### config.mk
export PLATFORM = asap7
export DESIGN_NAME = trap_ctrl
export DESIGN_NICKNAME = d
export VERILOG_FILES = /design/src/rtl/trap_ctrl.sv
export SDC_FILE = /design/constraint.sdc
export NUM_CORES = 1
export LEC_CHECK = 0
export BUFFER_PORTS_ARGS = -buffer_cell BUFx2_ASAP7_75t_R
export CAP_MARGIN = 20
export CORE_ASPECT_RATIO = 1.25
export CORE_MARGIN = 2
export CORE_UTILIZATION = 35
export CORNER = TC
export CTS_CLUSTER_SIZE = 10
export DETAILED_ROUTE_END_ITERATION = 7
export HOLD_SLACK_MARGIN = 6.0
export PLACE_DENSITY = 0.67
export SLEW_MARGIN = 20
export SYNTH_ARGS = -nofsm -noshare
export SYNTH_HDL_FRONTEND = slang
export SYNTH_SLANG_ARGS = --single-unit
### constraint.sdc
# times in ps, capacitances in fF
create_clock -name clk -period 536 [get_ports clk]
set_input_delay 107.2 -clock clk [delete_from_list [all_inputs] [get_ports clk]]
set_output_delay 107.2 -clock clk [all_outputs]
set_load 2 [all_outputs]
### src/rtl/trap_ctrl.sv
// Trap sequencer: on an exception it writes mepc and mcause through the shared
// CSR write port, then redirects to mtvec; on MRET it redirects to mepc.
`ifndef DATA_WIDTH
`define DATA_WIDTH 32
`endif

module trap_ctrl #(
    parameter logic [11:0] MEPC_ADDR   = 12'h341,
    parameter logic [11:0] MCAUSE_ADDR = 12'h342,
    parameter logic [11:0] MTVEC_ADDR  = 12'h305
) (
    input  logic                   clk,
    input  logic                   rst_n,
    input  logic                   exc_valid,
    input  logic                   exc_is_irq,
    input  logic [4:0]             exc_code,
    input  logic [`DATA_WIDTH-1:0] exc_pc,
    input  logic                   mret_valid,
    output logic                   req_ack,
    input  logic                   pipe_csr_en,
    input  logic [11:0]            pipe_csr_addr,
    input  logic [`DATA_WIDTH-1:0] pipe_csr_wdata,
    input  logic [2:0]             pipe_funct3,
    output logic [`DATA_WIDTH-1:0] pipe_csr_rdata,
    output logic                   CSR_en,
    output logic [11:0]            CSR_Addr,
    output logic [`DATA_WIDTH-1:0] CSR_W_Data,
    output logic [2:0]             Funct3,
    input  logic [`DATA_WIDTH-1:0] CSR_R_Data,
    output logic                   stall,
    output logic                   redirect_valid,
    output logic [`DATA_WIDTH-1:0] redirect_pc
);

    localparam int DW = `DATA_WIDTH;

    localparam logic [2:0] S_IDLE     = 3'd0;
    localparam logic [2:0] S_W_MEPC   = 3'd1;
    localparam logic [2:0] S_W_MCAUSE = 3'd2;
    localparam logic [2:0] S_R_MTVEC  = 3'd3;
    localparam logic [2:0] S_R_MEPC   = 3'd4;

    localparam logic [2:0] F3_CSRRW = 3'b001;

    logic [2:0]    state_q, state_d;
    logic [DW-1:0] pc_q, pc_d;
    logic [DW-1:0] cause_q, cause_d;

    always_ff @(posedge clk or negedge rst_n) begin
        if (!rst_n) begin
            state_q <= S_IDLE;
            pc_q    <= '0;
            cause_q <= '0;
        end else begin
            state_q <= state_d;
            pc_q    <= pc_d;
            cause_q <= cause_d;
        end
    end

    always_comb begin
        state_d        = state_q;
        pc_d           = pc_q;
        cause_d        = cause_q;
        req_ack        = 1'b0;
        stall          = 1'b1;
        redirect_valid = 1'b0;
        CSR_en         = 1'b0;
        CSR_Addr       = pipe_csr_addr;
        CSR_W_Data     = '0;
        Funct3         = 3'b000;

        case (state_q)
            S_IDLE: begin
                stall      = 1'b0;
                CSR_en     = pipe_csr_en;
                CSR_W_Data = pipe_csr_wdata;
                Funct3     = pipe_funct3;
                // rst_n gating keeps req_ack low while reset is held, since IDLE is forced then.
                if (rst_n && exc_valid) begin
                    req_ack = 1'b1;
                    CSR_en  = 1'b0;
                    pc_d    = exc_pc;
                    cause_d = {exc_is_irq, {(DW-6){1'b0}}, exc_code};
                    state_d = S_W_MEPC;
                end else if (rst_n && mret_valid) begin
                    req_ack = 1'b1;
                    CSR_en  = 1'b0;
                    state_d = S_R_MEPC;
                end
            end
            S_W_MEPC: begin
                CSR_en     = 1'b1;
                CSR_Addr   = MEPC_ADDR;
                CSR_W_Data = pc_q;
                Funct3     = F3_CSRRW;
                state_d    = S_W_MCAUSE;
            end
            S_W_MCAUSE: begin
                CSR_en     = 1'b1;
                CSR_Addr   = MCAUSE_ADDR;
                CSR_W_Data = cause_q;
                Funct3     = F3_CSRRW;
                state_d    = S_R_MTVEC;
            end
            S_R_MTVEC: begin
                CSR_Addr       = MTVEC_ADDR;
                redirect_valid = 1'b1;
                state_d        = S_IDLE;
            end
            S_R_MEPC: begin
                CSR_Addr       = MEPC_ADDR;
                redirect_valid = 1'b1;
                state_d        = S_IDLE;
            end
            default: begin
                state_d = S_IDLE;
            end
        endcase
    end

    assign pipe_csr_rdata = CSR_R_Data;
    // Targets are word aligned; low bits of mtvec (mode) and mepc are dropped.
    assign redirect_pc    = redirect_valid ? {CSR_R_Data[DW-1:2], 2'b00} : '0;

endmodule

### asap7_excerpts/config.mk
# Some lines of asap7/config.mk
# The design's config.mk overrides what is set with ?=.
export DONT_USE_CELLS          = *x1p*_ASAP7* *xp*_ASAP7*
export DONT_USE_CELLS          += SDF* ICG*
export IO_PLACER_H             ?= M4
export IO_PLACER_V             ?= M5
export PLACE_DENSITY ?= 0.60
export MIN_ROUTING_LAYER       ?= M2
export MIN_CLK_ROUTING_LAYER   ?= M4
export MAX_ROUTING_LAYER       ?= M7
### asap7_excerpts/tech.lef
# Some lines of asap7/lef/asap7_tech_1x_201209.lef
LAYER M1
  TYPE ROUTING ;
  DIRECTION VERTICAL ;
  PITCH 0.036 ;
  WIDTH 0.018 ;
END M1
LAYER M2
  TYPE ROUTING ;
  DIRECTION HORIZONTAL ;
  WIDTH 0.018 ;
  PITCH 0.045 0.036 ;
END M2
LAYER M3
  TYPE ROUTING ;
  DIRECTION VERTICAL ;
  PITCH 0.036 ;
  WIDTH 0.018 ;
END M3
LAYER M4
  TYPE ROUTING ;
  DIRECTION HORIZONTAL ;
  PITCH 0.048 ;
  WIDTH 0.024 ;
END M4
LAYER M5
  TYPE ROUTING ;
  DIRECTION VERTICAL ;
  PITCH 0.048 ;
  WIDTH 0.024 ;
END M5
LAYER M6
  TYPE ROUTING ;
  DIRECTION HORIZONTAL ;
  PITCH 0.064 ;
  WIDTH 0.032 ;
END M6
LAYER M7
  TYPE ROUTING ;
  DIRECTION VERTICAL ;
  PITCH 0.064 ;
  WIDTH 0.032 ;
  TYPE ROUTING ;
  DIRECTION VERTICAL ;
END M7
# Some lines of asap7/lef/asap7sc7p5t_28_R_1x_220121a.lef
SITE asap7sc7p5t
  CLASS CORE ;
  SIZE 0.054 BY 0.270 ;
END asap7sc7p5t
### asap7_excerpts/setRC.tcl
# Some lines of asap7/setRC.tcl
# Resistance in kohm and capacitance in fF, per um of wire. Final timing uses extracted values instead.
set_layer_rc -layer M2 -resistance 4.62311E-02 -capacitance 1.84542E-01
set_layer_rc -layer M3 -resistance 3.63251E-02 -capacitance 1.53955E-01
set_layer_rc -layer M4 -resistance 2.03083E-02 -capacitance 1.89434E-01
set_layer_rc -layer M5 -resistance 1.93005E-02 -capacitance 1.71593E-01
set_layer_rc -layer M6 -resistance 1.18619E-02 -capacitance 1.76146E-01
set_layer_rc -layer M7 -resistance 1.25311E-02 -capacitance 1.47030E-01
set_wire_rc -signal -resistance 3.23151E-02 -capacitance 1.73323E-01
set_wire_rc -clock -resistance 5.13971E-02 -capacitance 1.44549E-01
### asap7_excerpts/cells.lib
/* Parts of the Liberty data used for synthesis and timing (excerpt, values as in the source).
   Cells: for some kinds of gate, the type with the most instances after synthesis of the first run.
   It also covers part of the worst setup path after layout of the first run. Some of that path's
   arcs have their delay table, with only the index points near the path's slews and loads. Where
   several tables fit an arc's edges, the slowest sets its delay; tables that set no delay on this
   path are left out. All files have the units and conditions of the first. Everything else is left
   out. */
/* asap7/lib/NLDM/asap7sc7p5t_AO_RVT_TT_nldm_211120.lib.gz */
library (asap7sc7p5t_AO_RVT_TT_nldm_211120) {
  delay_model : table_lookup;
  capacitive_load_unit (1,ff);
  leakage_power_unit : "1pW";
  time_unit : "1ps";
  voltage_unit : "1V";
  nom_temperature : 25;
  nom_voltage : 0.7;
  operating_conditions (PVT_0P7V_25C) {
    process : 1;
    temperature : 25;
    voltage : 0.7;
  }
  lu_table_template (delay_template_7x7_x1) {
    variable_1 : input_net_transition;
    variable_2 : total_output_net_capacitance;
  }
  cell (AO22x1_ASAP7_75t_R) {
    area : 0.13122;
    pin (Y) {
      direction : output;
      function : "(A1 * A2) + (B1 * B2)";
      timing () {
        related_pin : "A2";
        timing_sense : positive_unate;
        timing_type : combinational;
        when : "(A1 * !B1 * B2)";
        cell_rise (delay_template_7x7_x1) {
          index_1 ("10, 20");
          index_2 ("11.52, 23.04");
          values ( \
            "67.5359, 113.016", \
            "70.8388, 116.329" \
          );
        }
      }
    }
    pin (A1) {
      direction : input;
      capacitance : 0.373286;
      rise_capacitance : 0.373286;
      fall_capacitance : 0.372736;
    }
    pin (A2) {
      direction : input;
      capacitance : 0.408576;
      rise_capacitance : 0.404259;
      fall_capacitance : 0.408576;
    }
    pin (B1) {
      direction : input;
      capacitance : 0.396932;
      rise_capacitance : 0.396932;
      fall_capacitance : 0.391589;
    }
    pin (B2) {
      direction : input;
      capacitance : 0.423442;
      rise_capacitance : 0.423442;
      fall_capacitance : 0.423239;
    }
  }
}
/* asap7/lib/NLDM/asap7sc7p5t_INVBUF_RVT_TT_nldm_220122.lib.gz */
library (asap7sc7p5t_INVBUF_RVT_TT_nldm_211120) {
  lu_table_template (delay_template_7x7_x1) {
    variable_1 : input_net_transition;
    variable_2 : total_output_net_capacitance;
  }
  cell (BUFx2_ASAP7_75t_R) {
    area : 0.0729;
    leakage_power () {
      value : 136.426;
    }
    pin (Y) {
      direction : output;
      function : "A";
      timing () {
        related_pin : "A";
        timing_sense : positive_unate;
        timing_type : combinational;
        cell_rise (delay_template_7x7_x1) {
          index_1 ("10, 20");
          index_2 ("1.44, 2.88");
          values ( \
            "18.9382, 22.2233", \
            "22.2077, 25.515" \
          );
        }
      }
    }
    pin (A) {
      direction : input;
      capacitance : 0.534279;
      rise_capacitance : 0.534279;
      fall_capacitance : 0.53423;
    }
  }
  cell (INVx1_ASAP7_75t_R) {
    area : 0.04374;
    pin (Y) {
      direction : output;
      function : "!A";
      timing () {
        related_pin : "A";
        timing_sense : negative_unate;
        timing_type : combinational;
        cell_rise (delay_template_7x7_x1) {
          index_1 ("10, 20, 40, 80");
          index_2 ("1.44, 2.88");
          values ( \
            "11.6159, 17.3129", \
            "15.2686, 21.1646", \
            "20.6986, 28.2361", \
            "28.1233, 38.7407" \
          );
        }
      }
    }
    pin (A) {
      direction : input;
      capacitance : 0.619928;
      rise_capacitance : 0.619928;
      fall_capacitance : 0.619647;
    }
  }
}
/* asap7/lib/NLDM/asap7sc7p5t_SEQ_RVT_TT_nldm_220123.lib */
library (asap7sc7p5t_SEQ_RVT_TT_nldm_220123) {
  lu_table_template (delay_template_7x7) {
    variable_1 : input_net_transition;
    variable_2 : total_output_net_capacitance;
  }
  cell (DFFASRHQNx1_ASAP7_75t_R) {
    area : 0.37908;
    pin (QN) {
      direction : output;
      function : "IQN";
      timing () {
        related_pin : "CLK";
        timing_sense : non_unate;
        timing_type : rising_edge;
        cell_fall (delay_template_7x7) {
          index_1 ("10, 20, 40");
          index_2 ("0.72, 1.44, 2.88");
          values ( \
            "54.0278, 59.8579, 68.9454", \
            "57.3852, 63.2169, 72.3062", \
            "63.0432, 68.8819, 77.9739" \
          );
        }
      }
    }
    pin (CLK) {
      direction : input;
      capacitance : 0.462899;
      rise_capacitance : 0.462899;
      fall_capacitance : 0.461096;
    }
    pin (D) {
      direction : input;
      capacitance : 0.561679;
      rise_capacitance : 0.561679;
      fall_capacitance : 0.558755;
    }
    pin (RESETN) {
      direction : input;
      capacitance : 0.73979;
      rise_capacitance : 0.73979;
      fall_capacitance : 0.737324;
    }
    pin (SETN) {
      direction : input;
      capacitance : 1.07945;
      rise_capacitance : 1.07724;
      fall_capacitance : 1.07945;
    }
    ff (IQN,IQNN) {
      clear : "!SETN";
      clocked_on : "CLK";
      next_state : "!D";
      preset : "!RESETN";
    }
  }
}
/* asap7/lib/NLDM/asap7sc7p5t_SIMPLE_RVT_TT_nldm_211120.lib.gz */
library (asap7sc7p5t_SIMPLE_RVT_TT_nldm_211120) {
  lu_table_template (delay_template_7x7_x1) {
    variable_1 : input_net_transition;
    variable_2 : total_output_net_capacitance;
  }
  cell (AND2x2_ASAP7_75t_R) {
    area : 0.08748;
    leakage_power () {
      value : 149.786;
    }
    pin (Y) {
      direction : output;
      function : "(A * B)";
      timing () {
        related_pin : "B";
        timing_sense : positive_unate;
        timing_type : combinational;
        cell_rise (delay_template_7x7_x1) {
          index_1 ("80, 160, 320");
          index_2 ("1.44, 2.88");
          values ( \
            "35.9253, 39.6315", \
            "44.7857, 48.6958", \
            "55.5272, 59.9823" \
          );
        }
      }
    }
    pin (A) {
      direction : input;
      capacitance : 0.483326;
      rise_capacitance : 0.483326;
      fall_capacitance : 0.470103;
    }
    pin (B) {
      direction : input;
      capacitance : 0.526322;
      rise_capacitance : 0.526025;
      fall_capacitance : 0.526322;
    }
  }
  cell (NOR2x1_ASAP7_75t_R) {
    area : 0.08748;
    leakage_power () {
      value : 82.0628;
    }
    pin (Y) {
      direction : output;
      function : "(!A * !B)";
    }
    pin (A) {
      direction : input;
      capacitance : 1.00136;
      rise_capacitance : 0.963743;
      fall_capacitance : 1.00136;
    }
    pin (B) {
      direction : input;
      capacitance : 1.01718;
      rise_capacitance : 1.01718;
      fall_capacitance : 1.01471;
    }
  }
}
==> Word-level counts from Yosys, hierarchy flattened <==
Index checks and enable logic that the tools add are counted.
{ "word_totals": {"in_bits": 122, "register_bits": 41} }
{ "op_classes": {"reduce_logical": 7, "mux": 15, "eq_ne": 5} }
{ "op_table": {"columns": ["operator", "n"], "rows": [
  ["case mux 32 bit (3 select lines)", 1],
  ["case mux 12 bit (3 select lines)", 1],
  ["2-to-1 mux 32 bit", 1],
  ["case mux 3 bit (3 select lines)", 1],
  ["2-to-1 mux 1 bit", 7],
  ["equality test 3 x 2 -> 1 bit (second input constant)", 2],
  ["2-to-1 mux 3 bit", 2],
  ["case mux 3 bit (2 select lines)", 1],
  ["OR reduction 2 bit", 3],
  ["equality test 3 x 1 -> 1 bit (second input constant)", 1],
  ["equality test 3 bit (second input constant)", 1],
  ["zero test 3 bit", 1],
  ["inequality test 3 bit (second input constant)", 1],
  ["logical AND 1 bit", 2],
  ["case mux 1 bit (2 select lines)", 1],
  ["AND reduction 2 bit", 1]
]} }

==> Logic depth before layout (Yosys ltp) <==
Gate-level depths: netlist of the first run.
{ "depth": {"depth_word": 4, "depth_mapped": 7} }

==> Worst setup path before layout of the first run <==
OpenSTA, ideal clock, no wires.
{ "synth_timing": {"path_type": "register to output", "start": "register state_q[1]", "end": "output redirect_pc[22]", "setup_slack_ps": 217.8, "required_ps": 428.8, "path_stages_with_launch": 7, "arrival_time_ps": 211.0, "path_cell_list": "DFFASRHQNx1 > BUFx4f > INVx1 > AND2x2 > AO22x1 > BUFx2 > AND2x2"} }
{ "synth_between": {"elab_chain_len": 4, "elab_cells_between_ends": 5, "classes_between": "2 x eq/ne; 2 x mux; 1 x reduce/logical"} }
{ "synth_lines": {"columns": ["element", "line_no", "text"], "rows": [
  ["start, declared", "45", "logic [2:0] state_q, state_d;"],
  ["start signal, assigned", "55", "state_q <= state_d;"],
  ["equality test 3 bit or equality test 3 x 2 -> 1 bit (tied branches)", "73", "case (state_q)"],
  ["OR reduction 2 bit (no source line) (*)", null, null],
  ["2-to-1 mux 1 bit (*)", "73", null],
  ["named net redirect_valid", "31", "output logic redirect_valid,"],
  ["2-to-1 mux 32 bit (*)", "124", "assign redirect_pc = redirect_valid ? {CSR_R_Data[DW-1:2], 2'b00} : '0;"],
  ["end, declared", "32", "output logic [`DATA_WIDTH-1:0] redirect_pc"]
]} }
The timed path passes the listed nets; every way through them passes the cells marked *.

==> Final worst setup path of the first run <==
{ "layout_timing": {"start": "register state_q[1]", "end": "output redirect_pc[24]"} }
{ "layout_between": {"elab_chain_len": 4, "elab_cells_between_ends": 5, "classes_between": "2 x eq/ne; 2 x mux; 1 x reduce/logical"} }
{ "layout_lines": {"columns": ["element", "line_no"], "rows": [
  ["equality test 3 bit or equality test 3 x 2 -> 1 bit (tied branches)", "73"],
  ["OR reduction 2 bit (no source line) (*)", null],
  ["2-to-1 mux 1 bit (*)", "73"],
  ["2-to-1 mux 32 bit (*)", "124"]
]} }
Mark *: on every way between the ends. The rest lies on a longest branch, timed or not.

==> Use of the excerpt's cells after synthesis of the first run <==
{ "synth_cell_usage": {"columns": ["lib_cell", "n", "total_area_um2"], "rows": [
  ["AND2x2", 50, 4.374],
  ["BUFx2", 48, 3.499],
  ["NOR2x1", 45, 3.937],
  ["INVx1", 42, 1.837],
  ["DFFASRHQNx1", 41, 15.542],
  ["AO22x1", 7, 0.919],
  ["other types (19)", 103, 11.256],
  ["all cells", 336, 41.363]
]} }

==> Worst setup path after layout of the first run, arc by arc <==
Extracted parasitics: loads include the wires, and delays are computed at the effective capacitance, not at the whole load.
{ "layout_path_start": {"path_type": "register to output", "launch_clk_at_ps": 55.2} }
{ "layout_path_arcs": {"columns": ["lib_cell", "arc", "edge_in_out", "wire_delay_in_ps", "input_slew_ps", "fanout", "load_fF", "arc_delay_ps"], "rows": [
  ["DFFASRHQNx1", "CLK->QN", "rise->fall", 0.0, 22.3, 2, 1.48, 64.1],
  ["BUFx3", "A->Y", "fall->fall", 0.1, 27.9, 20, 13.15, 37.1],
  ["INVx1", "A->Y", "fall->rise", 1.4, 37.7, 2, 1.52, 20.5],
  ["AND2x2", "A->Y", "rise->rise", 0.1, 23.3, 2, 1.10, 22.9],
  ["AO22x1", "A2->Y", "rise->rise", 0.0, 11.1, 31, 18.80, 94.1],
  ["AND2x2", "B->Y", "rise->rise", 5.6, 179.6, 1, 0.65, 43.9],
  ["BUFx2", "A->Y", "rise->rise", 0.0, 13.8, 1, 2.30, 22.0]
]} }
{ "layout_capture": {"arrival_time_ps": 367.3, "required_ps": 428.8, "setup_slack_ps": 61.5} }

==> results of run 1 <==
[routing by layer]
metal	share of wire, %	vias up	wire [um]	track usage, %
M1	-	1469	-	-
M2	34	1865	492	14.10
M3	37	341	530	12.07
M4	21	92	302	7.782
M5	8.2	0	119	3.905
M6	0	0	0	0
M7	0	-	0	0
[flip-flops by register name, summed over array words and instances, names as in the netlist]
register  flops
state_q       3
pc_q         32
cause_q       6
[power by group through the flow]
stage / Clock, mW / Combinational, mW / Sequential, mW
2_1_floorplan: 0 / 0.326 / 0.185
3_3_place_gp: 0 / 0.436 / 0.191
3_5_place_dp: 0 / 0.438 / 0.192
4_1_cts: 0.0540 / 0.440 / 0.189
5_1_grt: 0.0569 / 0.459 / 0.192
6_report: 0.0522 / 0.435 / 0.189
[final timing paths]
check / end / slack, ps / depth (start not counted)
worst max-delay path: redirect_pc[24] / 62 / 6
worst min-delay path: pc_q[28] / 43 / 1
worst max register to register: pc_q[20] / 146 / 4
worst min register to register: pc_q[11] / 78 / 2
max in group asynchronous: pc_q[20] / 406 / 2
min in group clk: pc_q[9] / 69 / 2
[per-stage QoR]
step | utilization (%) | power [mW] | area, um^2
3_5_place_dp | 50.43 | 0.6303 | 57.91
6_report | 51.09 | 0.6767 | 58.67
2_1_floorplan | - | 0.5115 | 43.16
4_1_cts | 51.09 | 0.6830 | 58.67
3_3_place_gp | 50.43 | 0.6269 | 57.91
5_1_grt | 51.09 | 0.7085 | 58.67
[layout by cell type, fill, tap and decap left out, drive strengths merged]
| master | Yosys | final |
|---|---|---|
| BUF | 59 | 243 |
| AND2 | 50 | 50 |
| AO21 | 48 | 48 |
| NOR2 | 45 | 45 |
| INV | 42 | 42 |
| DFFASRHQN | 41 | 41 |
| TIEHI | 1 | 41 |
| AO32 | 27 | 27 |
| AO22 | 7 | 7 |
| NAND2 | 3 | 3 |
| OA21 | 3 | 3 |
| AO221 | 2 | 2 |
| TIELO | 1 | 2 |
| AND3 | 2 | 2 |
| XNOR2 | 1 | 1 |
| OA22 | 1 | 1 |
| XOR2 | 1 | 1 |
| OAI22 | 1 | 1 |
| OAI21 | 1 | 1 |
[final cells by class]
| type | count | area, um^2 |
|---|---|---|
| clock buffer | 7 | 0.7582 |
| timing repair buffer | 236 | 17.29 |
| inverter | 42 | 1.837 |
| sequential | 41 | 15.54 |
| tap | 88 | 2.566 |
| tie | 43 | 1.881 |
| fill | 652 | 56.16 |
| multi-input combinational | 192 | 18.79 |
[cells by family (layout without fill, tap and decap cells)]
kind of cell / count (synthesis) / after routing
DFF: 41 / 41
and+or+nand+nor: 100 / 100
AOI/OAI and AO/OA: 90 / 90
other: 2 / 43
buffers and inverters: 101 / 285
xor gates and xnor gates: 2 / 2
==> results.md, run 1 <==
- Rows: 44
- Largest net degree at the start of global routing: 53
- GR Util All Layers: around 7.6%
- Dpl hpwl: 1240 um
- Setup ws final: 61.54 ps
- DRC violations left: 0
- Async SR Flop Fraction: 100.0%
- Worst VDD drop: 2.971 mV
- Relative slew slack: 43.88%
- Core area: 114.8 um^2
- Setup TNS Final: 0 ps
- Final nets: 683
- Clk sinks: between 40 and 50
- ANT cells: 0
- Post-synth cell types: 25
- ANT nets after route: 0
- Synth cell count leaders: AND2x2 (50), BUFx2 (48), NOR2x1 (45)
- P&R area growth vs syn: 41.84%
- Final cell count without fillers: approximately 650
- Post-Syn Area: 41.36 um^2
- Clk pin slew, worst setup/hold paths: 23 ps
- Die ar.: 221.7 um^2
- Post-Route WL: 1444 um
- Worst path slowest cell: AO22x1
- Largest family of logic cells by synthesized area: compound AO/OA/AOI/OAI gates
- Worst R2R Start: state_q[0]
- Post-synthesis adder-cell area fraction: 0%
- Layout cell share with drive strength beyond 1: between 50% and 60%
- Critical Path RT: ~430 ps
- Worst EP arrival: between 300 and 400 ps
- Comb power frac: around 64%
- Worst path max stage delay: ~94 ps
- Drt pass-1 iters: 3
- Yosys reg bits: between 40 and 50
- Via Count: roughly 3800
- CP Launch Type: flop
- RePlAce Congestion: ~0.57
- Vias/cell: roughly 5.8
- First-pass GRT wire length: between 2000 and 2500 um
- Top-area cell type share of the netlist area: between 30 and 40%
- Drt wl/cell: roughly 2.2 um
- H-tree depth: 2
- RSZ-0062 raised after global routing: false
- Static Leak: about 43 nW
- IO Port Bufs: 230
- Die Ht: 16.15 um
- Post-synthesis sequential area ratio: 37.57%
- Critical path cell sequence: BUFx3 > INVx1 > AND2x2 > AO22x1 > AND2x2 > BUFx2
- Most frequent CP cell: AND2x2
- TritonCTS Buffers: 5
- Sum of buffers and inverters on the critical path: 3
- Grt total ovfl: 0
- Warnings, synthesis: 1
- Initial Util: between 30% and 40%
- Largest delay share family, worst path: compound AO/OA/AOI/OAI gates
- Simple-gate share of the synthesized area: a little over a fifth
- Ys flop type: DFFASRHQNx1
- Kind of critical path: reg2out
- Tightest Pin Transition: around 180 ps
- Compound-Gate Fraction of Synth Area: 23.48%
- Most area-consuming cells after synthesis: DFFASRHQNx1 (38%), AND2x2 (11%), NOR2x1 (9.5%)
- Final Hold Vio Count: 0
- Setup Viol. Count Final: 0
- Initial DRC count: 83
- Most frequent cell after synthesis: AND2x2
- Clock skew: 3.741 ps
- Status: finished, final reports clean
- Mean Syn Cell Area: about 0.12 um^2
- Post-CTS Hold Fix Bufs: 0
- CP max FO: 31
- Final Critical Period: between 400 and 500 ps
- Xor-xnor portion of the synthesized cell area: 0.7755%
- Peak Freq: 2.108 GHz
- Power share of the clock group: under 10%
- Cell internal pwr: 0.4020 mW
- Clock buffer depth: 2
- Root buf cell: BUFx4
- CP startpoint: state_q[1]
- Pre-CTS WS: between 100 and 150 ps
- Placed cell count: 642
- Die X: around 14 um
- Tcrit/Tclk final: between 80% and 90%
- Min-Delay Path Class: in2async
- Crit path capture type: output pin
- Reg power frac: between 20 and 30%
- P per Cell Area: approximately 12000 mW/mm^2
- Final Max Tran Viols: 0
- Sw Share: 40.59%
- Hold slack: roughly 43 ps
- Post-CTS setup buffers: 0
- P_sw: between 0.2 and 0.3 mW
- Cells after Synth: between 300 and 400
- Clock insertion delay at the later pin of the skew report: 56 ps
- Leading area contributor after synthesis: DFFASRHQNx1
- Vias in the first global route: roughly 3600
- CTS tree: built
- Max cap viols: 0
- Cts repair resizes: 0
- Top Ports: approximately 240
No activity file was read; power rests on OpenSTA's default activity.
==> run 2, diff against run 1 <==
- CORE_UTILIZATION: 35 -> 38
- PLACE_DENSITY: 0.67 -> 0.71
- clock period: 536 -> 540 ps (I/O delays scaled with it)
==> run 2 against run 1 <==
  * Critical path depth decreased by 2
  * Clock power down 5.9%
  * Critical path type unchanged
  * Critical endpoint is now redirect_pc[16]
  * Flip-flop and latch count stayed put
  * Combinational power decreased by 1%
  * Routed wire length down 2.8%
  * Via count increased by 0.48%
  * Global-route usage grew 0.25 points
  * Non-clock buffer count is 3 lower
==> results.md, run 2 (synthesized netlist as in run 1, its figures left out) <==
- Die ar.: 208.8 um^2 (-5.8%)
- Top Ports: 237 (unchanged)
- RR Endpoint: cause_q[0]
- Critical Path End: redirect_pc[16]
- P&R area growth vs syn: 41.14%
- Top reg by flops: pc_q
- CTS tree: built
- Tcrit/Tclk final: between 90 and 100%
- Dpl hpwl: 1198 um (-3.4%)
- Crit path capture type: output pin
- Worst VDD drop: 3.435 mV (+16%)
- Layout cell share with drive strength beyond 1: 58.68% (-0.15 points)
- Clock insertion delay at the later pin of the skew report: 55 ps (about the same)
- Critical Path RT: 432 ps (+3 ps)
- Initial Util: 39.50% (+3.5 points)
- Tightest Pin Transition: 178.3 ps (-1.229 ps)
- Fin util: 55.75% (+4.7 points)
- Commonest non-fill, non-tap cells in the layout: BUFx2 (233), AND2x2 (50), NOR2x1 (45)
- Drt wl/cell: 2.182 um (-1.9%)
- Setup TNS Final: 0 ps (unchanged)
- Initial DRC count: 67 (-19%)
- Cts repair resizes: 0 (unchanged)
- Final Max Tran Viols: 0 (unchanged)
- Clk sinks: 41 (unchanged)
- Die X: 13.33 um (-2.9%)
- ANT nets after route: 0 (unchanged)
- CP startpoint: state_q[2]
- Post-CTS setup buffers: 0 (unchanged)
- R2R setup slack: 167 ps (+20 ps)
- Pre-CTS WS: 112.3 ps (-13.32 ps)
- Final Critical Period: between 400 and 500 ps
- DRC violations left: 0 (unchanged)
- Via Count: 3785 (+0.48%)
- Vias in the first global route: 3641 (+1.4%)
- Max reg flops: 32 (unchanged)
- Root buf cell: BUFx4
- Final Hold Vio Count: 0 (unchanged)
- Grt total ovfl: 0 (unchanged)
- Clock buffer depth: 2 (unchanged)
- Post-Route WL: 1403 um (-2.8%)
- Rows: 42 (-4.5%)
- R2r worst-path depth: 5 (+1)
- Static Leak: 43.07 nW (-0.66%)
- Most common cell after layout, fill and taps aside: BUFx2
- TritonCTS Buffers: 5 (unchanged)
- Setup ws final: 52.62 ps (-8.916 ps)
- Relative slew slack: 44.27% (+0.38 points)
- Clk pin slew, worst setup/hold paths: 22 ps (about the same)
- ANT cells: 0 (unchanged)
- Clock skew: 2.742 ps (-0.9985 ps)
- Drt pass-1 iters: 3 (unchanged)
- H-tree depth: 2 (unchanged)
- Setup Viol. Count Final: 0 (unchanged)
- Max cap viols: 0 (unchanged)
- IO Port Bufs: 230 (unchanged)
- CP max FO: 31 (unchanged)
- CP Launch Type: flop
- Hold slack: 65.87 ps (+23.19 ps)
- Worst EP arrival: 379 ps (+12 ps)
- P per Cell Area: 11430 mW/mm^2 (-0.88%)
- RePlAce Congestion: 0.5716 (+0.40%)
- Vias/cell: 5.886 (+1.4%)
- Post-CTS Hold Fix Bufs: 0 (unchanged)
- Worst R2R Start: state_q[0]
- Peak Freq: between 2 and 2.5 GHz
- Die Ht: 15.66 um (-3.0%)
- Kind of critical path: reg2out
- RSZ-0062 raised after global routing: false
- Largest net degree at the start of global routing: 78 (+47%)
- Min-Delay Path Class: in2async
- Core area: 104.7 um^2 (-8.8%)
- GR Util All Layers: 7.804% (+0.25 points)
- Final nets: 680 (-0.44%)
- Biggest regs: pc_q: 32 flops, cause_q: 6 flops, state_q: 3 flops
- First-pass GRT wire length: 2074 um (-2.6%)
- Status: finished, final reports clean
## run 2: cell count changes in the layout (fill, tap and decap cells not counted)
cell and change:
BUFx2 +2, BUFx6f +2, BUFx3 -5, BUFx8 -1
## run 2: worst max-delay path, cell delays in order, from the launching register on
cell	delay, ps
DFFASRHQNx1	106
INVx1	42
AO22x1	103
AND2x2	45
BUFx2	22
## run 2: layout make-up
cell class                      instances  area (um^2)
Clock buffer                            8       0.7290
Fill cell                             603        46.34
Inverter                               42        1.837
Multi-Input combinational cell        192        18.79
Sequential cell                        41        15.54
Tap cell                               84        2.449
Tie cell                               43        1.881
Timing Repair Buffer                  233        17.15
## run 2: power breakdown
group	switching [mW]	internal (mW)	total, mW
Combinational	0.207	0.222	0.429
Sequential	0.0380	0.151	0.189
Clock	0.0269	0.0222	0.0491
Total	0.272	0.396	0.667
## run 2: per-stage QoR
| step | power (mW) | cell area, um^2 | instances |
|---|---|---|---|
| global route | 0.6980 | 58.38 | 643 |
| floorplan | 0.5077 | 43.16 | 377 |
| detailed placement | 0.6239 | 57.65 | 635 |
| global placement | 0.6203 | 57.65 | 635 |
| finish | 0.6674 | 58.38 | 643 |
| CTS | 0.6732 | 58.38 | 643 |
## run 2: how the worst min path moves through the flow
| stage | from | endpoint | slack (ps) | cells after the start |
|---|---|---|---|---|
| 2_1_floorplan | pc_q[10] | pc_q[10] | 74 | 2 |
| 3_3_place_gp | pc_q[17] | pc_q[17] | 78 | 2 |
| 3_5_place_dp | pc_q[10] | pc_q[10] | 78 | 2 |
| 4_1_cts | rst_n | pc_q[10] | 65 | 1 |
| 5_1_grt | rst_n | pc_q[10] | 65 | 1 |
| 6_report | rst_n | pc_q[10] | 66 | 1 |
## run 2: per-layer routing
metal	vias to the layer above	track usage (%)	routed length (um)
M1	1464	-	-
M2	1893	15.47	473
M3	334	12.39	505
M4	92	6.854	294
M5	2	4.464	129
M6	0	0.05872	0
M7	-	0	0
